===== src/rtl/counterab_pkg.sv =====
// Shared types, default stream limits and next-value helpers for the
// counter-stream checker.
package counterab_pkg;

    typedef enum logic {
        HUNT   = 1'b0,
        LOCKED = 1'b1
    } chk_state_t;

    localparam int A_MAX_D = 12;
    localparam int B_TOP_D = 15;

    function automatic logic [3:0] next_up(input logic [3:0] prev, input logic [3:0] wrap);
        return (prev == wrap) ? 4'd0 : prev + 4'd1;
    endfunction

    function automatic logic [3:0] next_down(input logic [3:0] prev, input logic [3:0] top);
        return (prev == 4'd0) ? top : prev - 4'd1;
    endfunction

endpackage


===== src/rtl/seq_chk_chan.sv =====
// One counter-stream channel: hunts for LOCK_CNT consecutive correct steps,
// then flags and counts any broken step while locked.
module seq_chk_chan
    import counterab_pkg::*;
#(
    parameter bit DIR      = 1'b0,
    parameter int WRAP     = A_MAX_D,
    parameter int LOCK_CNT = 4,
    parameter int ERR_W    = 8
) (
    input  logic             clk,
    input  logic             rst,
    input  logic [3:0]       samp_i,
    output logic             locked_o,
    output logic             err_o,
    output logic [ERR_W-1:0] err_cnt_o
);

    localparam int MW = $clog2(LOCK_CNT + 1);
    localparam logic [3:0]       WRAP_V  = 4'(WRAP);
    localparam logic [MW-1:0]    LOCK_V  = MW'(LOCK_CNT);
    localparam logic [MW-1:0]    ONE_M   = MW'(1);
    localparam logic [ERR_W-1:0] CNT_MAX = {ERR_W{1'b1}};
    localparam logic [ERR_W-1:0] ONE_E   = ERR_W'(1);

    logic [3:0]       prev_q;
    logic             prev_vld_q;
    logic [MW-1:0]    match_cnt_q;
    chk_state_t       state_q;
    logic             err_q;
    logic [ERR_W-1:0] err_cnt_q;
    logic [ERR_W-1:0] err_cnt_d;
    logic [3:0]       exp_val;
    logic             is_match;

    // Out-of-range samples can never match, even if they equal the expected value.
    always_comb begin
        exp_val   = DIR ? next_down(prev_q, WRAP_V) : next_up(prev_q, WRAP_V);
        is_match  = (samp_i <= WRAP_V) && (samp_i == exp_val);
        err_cnt_d = (err_cnt_q == CNT_MAX) ? err_cnt_q : err_cnt_q + ONE_E;
    end

    // Hunt/lock FSM with reference update, error pulse and saturating counter.
    always_ff @(posedge clk) begin
        if (rst) begin
            prev_q      <= 4'd0;
            prev_vld_q  <= 1'b0;
            match_cnt_q <= '0;
            state_q     <= HUNT;
            err_q       <= 1'b0;
            err_cnt_q   <= '0;
        end else begin
            prev_q     <= samp_i;
            prev_vld_q <= 1'b1;
            err_q      <= 1'b0;
            if (prev_vld_q) begin
                case (state_q)
                    HUNT: begin
                        if (is_match) begin
                            match_cnt_q <= match_cnt_q + ONE_M;
                            if ((match_cnt_q + ONE_M) == LOCK_V) begin
                                state_q <= LOCKED;
                            end
                        end else begin
                            match_cnt_q <= '0;
                        end
                    end
                    LOCKED: begin
                        if (!is_match) begin
                            state_q     <= HUNT;
                            match_cnt_q <= '0;
                            err_q       <= 1'b1;
                            err_cnt_q   <= err_cnt_d;
                        end
                    end
                    default: begin
                        state_q     <= HUNT;
                        match_cnt_q <= '0;
                    end
                endcase
            end
        end
    end

    assign locked_o  = (state_q == LOCKED);
    assign err_o     = err_q;
    assign err_cnt_o = err_cnt_q;

endmodule


===== config.mk =====
export PLATFORM = ihp-sg13g2
export DESIGN_NAME = seq_chk_chan
export DESIGN_NICKNAME = d
export VERILOG_FILES = /design/src/rtl/counterab_pkg.sv /design/src/rtl/seq_chk_chan.sv
export SDC_FILE = /design/constraint.sdc
export NUM_CORES = 1
export LEC_CHECK = 0
export BUFFER_PORTS_ARGS = -buffer_cell sg13g2_buf_2
export CAP_MARGIN = 20
export CORE_MARGIN = 35
export CORE_UTILIZATION = 35
export CTS_CLUSTER_DIAMETER = 30
export CTS_CLUSTER_SIZE = 8
export DETAILED_ROUTE_END_ITERATION = 7
export PLACE_DENSITY_LB_ADDON = 0.25
export REMOVE_ABC_BUFFERS = 1
export SYNTH_ARGS = -nofsm -noshare
export SYNTH_HDL_FRONTEND = slang
export SYNTH_SLANG_ARGS = --single-unit

===== constraint.sdc =====
create_clock -name clk -period 2.3 [get_ports clk]
set_input_delay 0.345 -clock clk [delete_from_list [all_inputs] [get_ports clk]]
set_output_delay 0.345 -clock clk [all_outputs]
set_load 0.05 [all_outputs]

# ---- Word level (Yosys, flattened, before mapping)
# Cells that the tools add are included.
dict set report totals {
  inputBits 6
  out_inout_bits 10
  wordCells 33
  register_bits 18
}
dict set report op_classes {
  n_bitwise 4
  magnitude_cmp 1
  reduce_logical 4
  eq_ne 5
  muxes 10
  add_sub_neg 3
}
# cell n
set op_table {}
lappend op_table {{$add 8x1->8 const B} 1}
lappend op_table {{$eq 8x8->1 const B} 1}
lappend op_table {{$mux 3} 2}
lappend op_table {{$pmux 3 s2} 1}
lappend op_table {{$mux 1} 5}
lappend op_table {{$add 4x1->4 const B} 1}
lappend op_table {{$eq 4x4->1} 1}
lappend op_table {{$eq 4x4->1 const B} 1}
lappend op_table {{$le 4x4->1 const B} 1}
lappend op_table {{$mux 4} 1}
lappend op_table {{$not 1->1} 4}
lappend op_table {{$reduce_and 4->1} 1}
lappend op_table {{$add 3x1->3 const B} 1}
lappend op_table {{$eq 3x3->1 const B} 1}
lappend op_table {{$reduce_or 3->1} 1}
lappend op_table {{$ne 2x2->1 const B} 1}
lappend op_table {{$pmux 1 s2} 1}
lappend op_table {{$reduce_and 2->1} 1}
lappend op_table {{$logic_and 1x1->1} 1}

# ---- Longest topological paths before layout
# Gate-level depths: netlist (run 1).
dict set report logic_depth {
  word_depth 6
  mapped_depth 8
}

# ---- Least setup slack after synthesis (run 1)
# No wires, ideal clock.
dict set report synth_timing {
  path_kind {register -> register}
  from {register err_cnt_q[1] (netlist: err_cnt_o[1])}
  to {register err_cnt_q[0] (netlist: err_cnt_o[0])}
  stages_incl_launch_ff 6
  path_buffers 0
  arrival_ns 1.050
  slack_ns 1.132
  required_time_ns 2.182
  setup_ns 0.118
  synth_period_minus_slack_ns 1.168
  path_cell_list {dfrbpq_1 -> and4_1 -> nand4_1 -> nand3_1 -> a21oi_1 -> mux2_1}
}
dict set report synth_between {
  elab_chain_len 3
}
# item line_no
set synth_rtl {}
lappend synth_rtl {{from (decl)} seq_chk_chan.sv:31} ;# logic [ERR_W-1:0] err_cnt_q;
lappend synth_rtl {{from (signal assigned)} seq_chk_chan.sv:73} ;# err_cnt_q <= err_cnt_d;
lappend synth_rtl {{$eq 8x8->1} seq_chk_chan.sv:40} ;# err_cnt_d = (err_cnt_q == CNT_MAX) ? err_cnt_q : err_cnt_q + ONE_E;
lappend synth_rtl {{$not 1->1 (no line)} -}
lappend synth_rtl {{$reduce_and 4->1 (no line)} -}
# Every way passes these cells.
# A chain may end at the register's enable or synchronous reset.

# ---- Final worst setup path (run 1)
dict set report layout_timing {
  from {register prev_q[1]}
  to {register err_cnt_q[1] (netlist: err_cnt_o[1])}
}
dict set report layout_between {
  elab_chain_len 6
  word_cells_on_any_way 7
  classes_between {add/sub (1); eq/ne (2); mux (1); bitwise (1); reduce/logical (2)}
}
# item line_no
set layout_rtl {}
lappend layout_rtl {{from (decl)} seq_chk_chan.sv:26} ;# logic [3:0] prev_q;
lappend layout_rtl {{from (signal assigned)} seq_chk_chan.sv:53} ;# prev_q <= samp_i;
lappend layout_rtl {{$add 4x1->4 / $eq 4x4->1 (equally long branches)} counterab_pkg.sv:14} ;# return (prev == wrap) ? 4'd0 : prev + 4'd1;
lappend layout_rtl {{$mux 4 (*)} counterab_pkg.sv:14}
lappend layout_rtl {{$eq 4x4->1 (*)} seq_chk_chan.sv:39} ;# is_match = (samp_i <= WRAP_V) && (samp_i == exp_val);
lappend layout_rtl {{$logic_and 1x1->1 (*)} seq_chk_chan.sv:39}
lappend layout_rtl {{$not 1->1 (no line) (*)} -}
lappend layout_rtl {{$reduce_and 4->1 (no line) (*)} -}
# Mark *: on every way between the ends. The rest lies on a longest branch, timed or not.

==> impl_metrics.json, run 1 <==
{
  "p_clk_share_pct": 24.9,
  "clock_skew_ps": 6.09,
  "slew_violations": 0,
  "synthCells": 124,
  "fmax_mhz": 666,
  "die_w_um": 146,
  "clock_path_buffers": 2,
  "crit_arrival_ps": 1580,
  "cp_max_fo": 8,
  "cts_resized": 0,
  "root_buffer": "buf_4",
  "syn_to_final_growth_pct": 13.0,
  "grt_overflow": 0,
  "rows": 19,
  "dieArea_sq_um": 21400,
  "route.metal3.wl_um": 1370,
  "final_nets": 168,
  "hold_viol": 0,
  "initial_core_util_pct": 37.2,
  "routedWlPerCell_um": 21.7,
  "min-delay-path-class": "input port to flip-flop",
  "outcome": "completed",
  "required_ps": 2380,
  "setup_violations": 0,
  "p_int_mw": 0.524,
  "finalCritPeriodShare_pct": 65.3,
  "cts_made_buffers": 5,
  "drc": 0,
  "postSynthAreaPerCell_sq_um": 16.4,
  "core_sq_um": 5450,
  "cts_setup_buffers": 0,
  "critical_path.max_stage_delay_ps": 360,
  "cp_slowest_cell": "xor2_1",
  "fp.dieH_um": 146,
  "pwr-share-comb_pct": 6.6,
  "worst-r2r-setup-slack_ps": 800,
  "yosysSeqAreaShare_pct": 43.5,
  "drt_iter0_drc": 52,
  "port_buffers": 15,
  "drv_cap": 0,
  "drive_gt1_share_pct": 16.0,
  "syn-cell-area_sq_um": 2030,
  "p_leak_nw": 202,
  "ant_nets": 0,
  "grt_pass1_wl_um": 5440,
  "grt_pass1_vias": 835,
  "power_density_nw_per_um2": 274,
  "rsz0062_at_grt": "no",
  "synth_seq_cells": 18,
  "tightestPinTransition_ps": 382,
  "fin_crit_ps": 1500,
  "dpl_worst_slack_ps": 821,
  "cts.htree.levels": 2,
  "swShare_pct": 16.7,
  "gp_congestion": 0.464,
  "startpoint_type": "flip-flop",
  "hpwl_um": 2740,
  "grt_usage_pct": 2.28,
  "num_antenna_cells": 0,
  "routed_wl_um": 3510,
  "worst_hold_slack_ps": 313,
  "grt_max_degree": 9,
  "insertion_delay_ps": 190,
  "drt-pass1-iter-count": 4,
  "nWellTaps": 0,
  "wl_metal4_um": 49,
  "clkTransAtPathRegs_ps": 40,
  "irDropWorstVdd_mv": 1.43,
  "placed_cells": 155,
  "yosysUniqueCellTypes": 30,
  "clock_sinks": 18,
  "layout_setup_ws_ps": 798,
  "antenna_found_initial": 0,
  "p_sw_mw": 0.105,
  "path_cells": "nand2b_2, o21ai_1, a22oi_1, xor2_1, buf_1, a21oi_1, mux2_1",
  "wl_metal2_um": 2090,
  "cts_tree": "built",
  "fin_tns_setup_ps": 0,
  "pin_count": 16,
  "pwr-share-seq_pct": 68.4,
  "cp-end-kind": "flip-flop",
  "slew_headroom_pct": 84.8,
  "critPathKind": "flip-flop to flip-flop",
  "yosysWarnings": 1,
  "vias_per_cell": 5.72,
  "hold_buffers": 0,
  "stdcell_count": 162,
  "vias": 926,
  "fanout_violations": 0
}
flip-flops by register name (all words and copies together), names as in the netlist:
register / flops
err_o: 1
prev_q: 4
prev_vld_q: 1
match_cnt_q: 3
err_cnt_o: 8
locked_o: 1
synthesized netlist by cell type:
cell	n	area share (%)
dfrbpq_1	18	43
a21oi_1	9	4.0
nand3b_1	2	1.3
xor2_1	3	2.1
and2_1	1	0.45
nand2b_1	2	0.89
nand2b_2	1	0.72
inv_1	6	1.6
a221oi_1	1	0.72
nand2_1	6	2.1
nor2_1	6	2.1
buf_16	1	2.2
tiehi	1	0.36
o21ai_1	5	2.2
a21o_1	2	1.3
a22oi_1	1	0.53
a21oi_2	3	2.1
buf_8	2	2.3
nand4_1	4	2.1
and3_1	2	1.3
buf_2	1	0.45
mux2_1	8	7.2
nor3_1	2	0.89
nand2_2	1	0.54
nor2b_1	15	6.7
and4_1	2	1.4
and4_2	1	0.81
or3_1	1	0.63
buf_1	3	1.1
nand3_1	14	6.3
placed cells by master, fill, tap and decap left out, types with 3 or more instances in the layout:
cell      Yosys  routed
nand3_1      14      14
o21ai_1       5       5
nand2_1       6       6
tiehi         1      18
nand4_1       4       4
mux2_1        8       8
nor2_1        6       6
buf_2         1      15
nor2b_1      15      15
a21oi_1       9       9
a21oi_2       3       3
xor2_1        3       3
dfrbpq_1     18      18
inv_1         6       8
buf_1         3       6
buf_4         0       5
final cells by class:
cell class	instances	area [sq um]
clock buffer	5	72.6
clock inverter	2	10.9
fill	362	3160
inverter	6	32.7
multi-input combinational	92	983
sequential	18	882
tie	18	131
timing repair buffer	21	180
layer usage:
metal	vias up	GRT usage [%]	share of wire, %
Metal1	504	-	-
Metal4	0	0	1.4
Metal5	-	0	0
Metal2	407	6.41	60
Metal3	15	3.06	39
final timing paths:
check / start / to / depth (start not counted)
setup / recovery: prev_q[1] / err_cnt_o[1] / 7
hold / removal: rst / err_cnt_o[7] / 2
setup reg to reg: prev_q[1] / err_cnt_o[1] / 7
hold reg to reg: err_cnt_o[7] / err_cnt_o[7] / 2
per-stage QoR:
step | total power [mW] | area [sq um] | util (%)
5_1_grt | 0.653 | 2290 | 42.1
2_1_floorplan | 0.460 | 2030 | -
6_report | 0.629 | 2290 | 42.1
3_5_place_dp | 0.476 | 2210 | 40.5
4_1_cts | 0.635 | 2290 | 42.1
3_3_place_gp | 0.475 | 2210 | 40.5
critical path: cells and delay by family (launching register included):
| kind | cells | cell delay [ps] |
|---|---|---|
| xor+xnor | 1 | 360 |
| compound gates | 3 | 260 |
| flops | 1 | 240 |
| buf+inv | 1 | 240 |
| mux | 1 | 150 |
| simple gates | 1 | 130 |
kinds of logic (layout without fill, tap and decap cells):
logic type / after synthesis / count (layout) / share of synthesized area [%]
AND/OR/NAND/NOR: 60 / 60 / 28.3
AO/OA/AOI/OAI: 21 / 21 / 10.9
flip-flops: 18 / 18 / 43.5
buffers and inverters: 13 / 34 / 7.69
multiplexers: 8 / 8 / 7.16
XOR/XNOR: 3 / 3 / 2.15
other: 1 / 18 / 0.358
power by group through the flow:
stage	clock network (mW)	logic, mW	registers [mW]
after floorplan	0	0.0255	0.435
after global placement	0	0.0398	0.435
after detailed placement	0	0.0409	0.435
after CTS	0.164	0.0411	0.430
after global routing	0.177	0.0460	0.430
final	0.157	0.0418	0.430
Power figures use the tool's default switching activity.
==> run 2: changes to the inputs <==
==> constraint.sdc (replaced) <==
create_clock -name clk -period 1.2 [get_ports clk]
set_input_delay 0.18 -clock clk [delete_from_list [all_inputs] [get_ports clk]]
set_output_delay 0.18 -clock clk [all_outputs]
set_load 0.05 [all_outputs]
==> impl_metrics.json, run 2 (synthesis gave the netlist of run 1 again) <==
{
  "outcome": "complete, but fails checks",
  "violations": "setup timing",
  "dieArea_sq_um": 21400,
  "route.metal3.wl_um": 1440,
  "clkTransAtPathRegs_ps": 40,
  "total_power_mw": 1.26,
  "insertion_delay_ps": 190,
  "tightestPinTransition_ps": 159,
  "required_ps": 1250,
  "cts_made_buffers": 5,
  "ant_nets": 0,
  "fmax_mhz": 806,
  "largest_reg_flops": 8,
  "core_sq_um": 5450,
  "critPathKind": "flip-flop to flip-flop",
  "drt_iter0_drc": 50,
  "cts_tree": "built",
  "hp-start": "samp_i[1]",
  "num_antenna_cells": 0,
  "drive_gt1_share_pct": 22.6,
  "hold_buffers": 0,
  "grt_overflow": 0,
  "syn_to_final_growth_pct": 25.0,
  "cp_max_fo": 8,
  "p_leak_nw": 196,
  "final_nets": 183,
  "grt_pass1_vias": 944,
  "crit_arrival_ps": 1290,
  "post-route-util_pct": 46.6,
  "drc": 0,
  "grt_max_degree": 9,
  "regArea_sq_um": 884,
  "worst-r2r-setup-slack_ps": -40,
  "placed_cells": 166,
  "reg2regPathDepth": 7,
  "min-delay-path-class": "input port to flip-flop",
  "fill_cells": 331,
  "finalInstanceArea_sq_um": 2540,
  "place_area_sq_um": 2340,
  "clock_path_buffers": 2,
  "vias_per_cell": 5.49,
  "antenna_found_initial": 0,
  "rsz0062_at_grt": "yes",
  "fanout_violations": 0,
  "hold_path_depth": 2,
  "finalCritPeriodShare_pct": 103,
  "port_buffers": 15,
  "initial_core_util_pct": 37.2,
  "wl_metal4_um": 139,
  "vias": 971,
  "rows": 19,
  "fin_tns_setup_ps": -191,
  "hold_end": "prev_q[1]",
  "r2r_start": "prev_q[1]",
  "hpwl_um": 2950,
  "cts.htree.levels": 2,
  "setup_violations": 9,
  "clock_sinks": 18,
  "cp-end-kind": "flip-flop",
  "clock_skew_ps": 2.30,
  "grt_pass1_wl_um": 6160,
  "pin_count": 16,
  "hold_viol": 0,
  "drv_cap": 0,
  "layout_common_cells": "tiehi (18), dfrbpq_1 (17), buf_2 (17), nor2b_1 (15)",
  "worst_hold_slack_ps": 158,
  "slew_headroom_pct": 93.6,
  "layout_setup_ws_ps": -40.6,
  "wl_metal2_um": 2380,
  "drt-pass1-iter-count": 4,
  "power_density_nw_per_um2": 498,
  "routed_wl_um": 3960,
  "dpl_worst_slack_ps": -52.9,
  "stdcell_count": 177,
  "root_buffer": "buf_4",
  "irDropWorstVdd_mv": 3.44,
  "r2r_end": "locked_o",
  "layout_commonest_cell": "tiehi",
  "gp_congestion": 0.465,
  "grt_usage_pct": 2.56,
  "fp.dieH_um": 146,
  "multi_input_area_sq_um": 1010,
  "routedWlPerCell_um": 22.3,
  "slew_violations": 0,
  "fin_crit_ps": 1240,
  "startpoint_type": "flip-flop",
  "die_w_um": 146,
  "nWellTaps": 0
}
## run 2: worst max-delay path: stages (launching register included)
cell and delay [ps]:
dfrbpq_2 200, nand2b_2 130, o21ai_1 130, xor2_1 130
and4_2 220, buf_8 110, nand2_2 50, a221oi_1 140
## run 2: timing repair
action,in CTS,in global routing
pin swaps,14,12
setup buffers,1,3
resized for setup,7,4
endpoints found under the setup margin,11,13
cloned,0,0
## run 2: routing by layer
metal | global-route usage, % | share of wire, % | up-vias
Metal1 | - | - | 531
Metal2 | 7.33 | 60 | 421
Metal3 | 3.33 | 36 | 19
Metal4 | 0 | 3.5 | 0
Metal5 | 0 | 0 | -
## run 2: how the worst max path moves through the flow
| stage | from | endpoint |
|---|---|---|
| floorplan | prev_q[1] | err_cnt_o[1] |
| global placement | prev_q[1] | err_cnt_o[6] |
| detailed placement | prev_q[1] | err_cnt_o[5] |
| CTS | prev_q[1] | locked_o |
| global route | prev_q[1] | locked_o |
| finish | prev_q[1] | locked_o |
## run 2: where the power goes
group          internal, mW  switching, mW  total (mW)
combinational        0.0716         0.0656       0.137
clock                 0.158          0.145       0.303
sequential            0.819        0.00576       0.824
total                  1.05          0.216        1.26
## run 2: final cells by class
class | count | area share [%]
inverters | 6 | 1.29
multi-input cells | 92 | 39.8
flip-flops and latches | 18 | 34.8
clock inverters | 2 | 0.429
clock buffers | 5 | 2.86
tie cells | 18 | 5.15
repair buffers | 36 | 15.6
==> run 3: changes to the inputs <==
--- a/config.mk
+++ b/config.mk
@@ -7,8 +7,10 @@
 export LEC_CHECK = 0
 export BUFFER_PORTS_ARGS = -buffer_cell sg13g2_buf_2
 export CAP_MARGIN = 20
+export CELL_PAD_IN_SITES_DETAIL_PLACEMENT = 0
+export CELL_PAD_IN_SITES_GLOBAL_PLACEMENT = 2
 export CORE_MARGIN = 35
-export CORE_UTILIZATION = 35
+export CORE_UTILIZATION = 34
 export CTS_CLUSTER_DIAMETER = 30
 export CTS_CLUSTER_SIZE = 8
 export DETAILED_ROUTE_END_ITERATION = 7
==> impl_metrics.json, run 3 (synthesis gave the netlist of run 1 again) <==
{
  "cp_slowest_cell": "and4_2",
  "routedWlPerCell_um": 21.7,
  "cp_max_fo": 7,
  "required_ps": 1250,
  "grt_overflow": 0,
  "r2r_end": "locked_o",
  "clock_skew_ps": 4.01,
  "rows": 19,
  "layout_setup_ws_ps": -24.1,
  "slew_violations": 0,
  "cp-end-kind": "flip-flop",
  "ant_nets": 0,
  "path_cells": "nand2b_2, o21ai_1, xor2_1, and4_2, buf_8, nand2_2, a221oi_1",
  "grt_max_degree": 9,
  "hp-start": "samp_i[1]",
  "layout_common_cells": "tiehi (18), buf_2 (17), dfrbpq_1 (16), nor2b_1 (15), nand3_1 (14)",
  "fill_cells": 359,
  "worst-r2r-setup-slack_ps": -20,
  "drc": 0,
  "fp.dieH_um": 147,
  "place_area_sq_um": 2310,
  "die_w_um": 147,
  "dieArea_sq_um": 21700,
  "setup_violations": 10,
  "num_antenna_cells": 0,
  "clkTransAtPathRegs_ps": 40,
  "drt-pass1-iter-count": 4,
  "critical_path.max_stage_delay_ps": 200,
  "hpwl_um": 2950,
  "fanout_violations": 0,
  "grt_pass1_vias": 993,
  "p_leak_nw": 198,
  "finalInstanceArea_sq_um": 2470,
  "violations": "setup timing",
  "hold_end": "prev_q[1]",
  "critPathKind": "flip-flop to flip-flop",
  "power_density_nw_per_um2": 506,
  "port_buffers": 15,
  "grt_usage_pct": 2.51,
  "fin_crit_ps": 1220,
  "outcome": "complete, but fails checks",
  "vias_per_cell": 5.41,
  "placed_cells": 163,
  "routed_wl_um": 3760,
  "syn_to_final_growth_pct": 21.6,
  "drv_cap": 0,
  "reg2regPathDepth": 7,
  "grt_pass1_wl_um": 6130,
  "post-route-util_pct": 44.7,
  "fmax_mhz": 817,
  "tightestPinTransition_ps": 152,
  "drive_gt1_share_pct": 22.5,
  "hold_path_depth": 2,
  "clock_sinks": 18,
  "irDropWorstVdd_mv": 3.48,
  "dpl_worst_slack_ps": -37.9,
  "initial_core_util_pct": 36.8,
  "startpoint_type": "flip-flop",
  "cts_made_buffers": 5,
  "finalCritPeriodShare_pct": 102,
  "core_sq_um": 5520,
  "stdcell_count": 173,
  "hold_viol": 0,
  "nWellTaps": 0,
  "cts.htree.levels": 2,
  "cts_tree": "built",
  "gp_congestion": 0.475,
  "total_power_mw": 1.25,
  "layout_commonest_cell": "tiehi",
  "hold_buffers": 0,
  "largest_reg_flops": 8,
  "crit_buf_inv": 1,
  "root_buffer": "buf_4",
  "pin_count": 16,
  "min-delay-path-class": "input port to flip-flop",
  "antenna_found_initial": 0,
  "r2r_start": "prev_q[1]",
  "clock_path_buffers": 2,
  "path_delay_family": "simple AND/OR/NAND/NOR gates",
  "final_nets": 179,
  "fin_tns_setup_ps": -111,
  "drt_iter0_drc": 36,
  "crit_arrival_ps": 1270,
  "rsz0062_at_grt": "yes",
  "insertion_delay_ps": 190,
  "slew_headroom_pct": 93.9,
  "vias": 936,
  "worst_hold_slack_ps": 161
}
## run 3: changes by cell type in the layout (fill, tap and decap cells not counted)
cell / before / now
nand2_1: 5 / 6
buf_1: 14 / 11
nand2_2: 2 / 1
dfrbpq_2: 1 / 2
dfrbpq_1: 17 / 16
buf_16: 1 / 0
## run 3: where the power goes
group | total [mW] | internal, mW | switching (mW)
clock network | 0.308 | 0.158 | 0.149
logic | 0.117 | 0.0550 | 0.0617
registers | 0.825 | 0.819 | 0.00597
total | 1.25 | 1.03 | 0.217
## run 3: how the worst max path moves through the flow
stage                     depth (start not counted)           end       from  slack (ps)
after detailed placement                          7      locked_o  prev_q[1]         -40
after global routing                              8      locked_o  prev_q[1]        -110
final                                             7      locked_o  prev_q[1]         -20
after global placement                            7  err_cnt_o[2]  prev_q[1]          -9
after CTS                                         7      locked_o  prev_q[1]         -40
after floorplan                                   6  err_cnt_o[1]  prev_q[1]         -90
## run 3: repair_timing
| action | in CTS | in global routing |
|---|---|---|
| pin swaps | 11 | 9 |
| gates resized for setup | 9 | 2 |
| setup buffers | 2 | 1 |
| endpoints found under the setup margin | 9 | 13 |
## run 3: worst register-to-register path: cells and delay by family, from the launching register on
family	cells	stage delay, ps
buf+inv	1	100
simple gates	3	370
compound gates	2	280
flops	1	190
xor+xnor	1	140
## run 3: layer usage
| layer | global-route usage, % | vias to the layer above | routed length, um |
|---|---|---|---|
| Metal4 | 0 | 0 | 24 |
| Metal5 | 0 | - | 0 |
| Metal3 | 4.09 | 7 | 1620 |
| Metal1 | - | 524 | - |
| Metal2 | 6.16 | 405 | 2120 |
## run 3: cell type report
cell class                      count  area (sq um)  share of cell area (%)
Multi-Input combinational cell     92          1010                    40.8
Sequential cell                    18           885                    35.9
Clock buffer                        5          72.6                    2.94
Timing Repair Buffer               32           328                    13.3
Inverter                            6          32.7                    1.32
Clock inverter                      2          10.9                   0.441
Tie cell                           18           131                    5.29
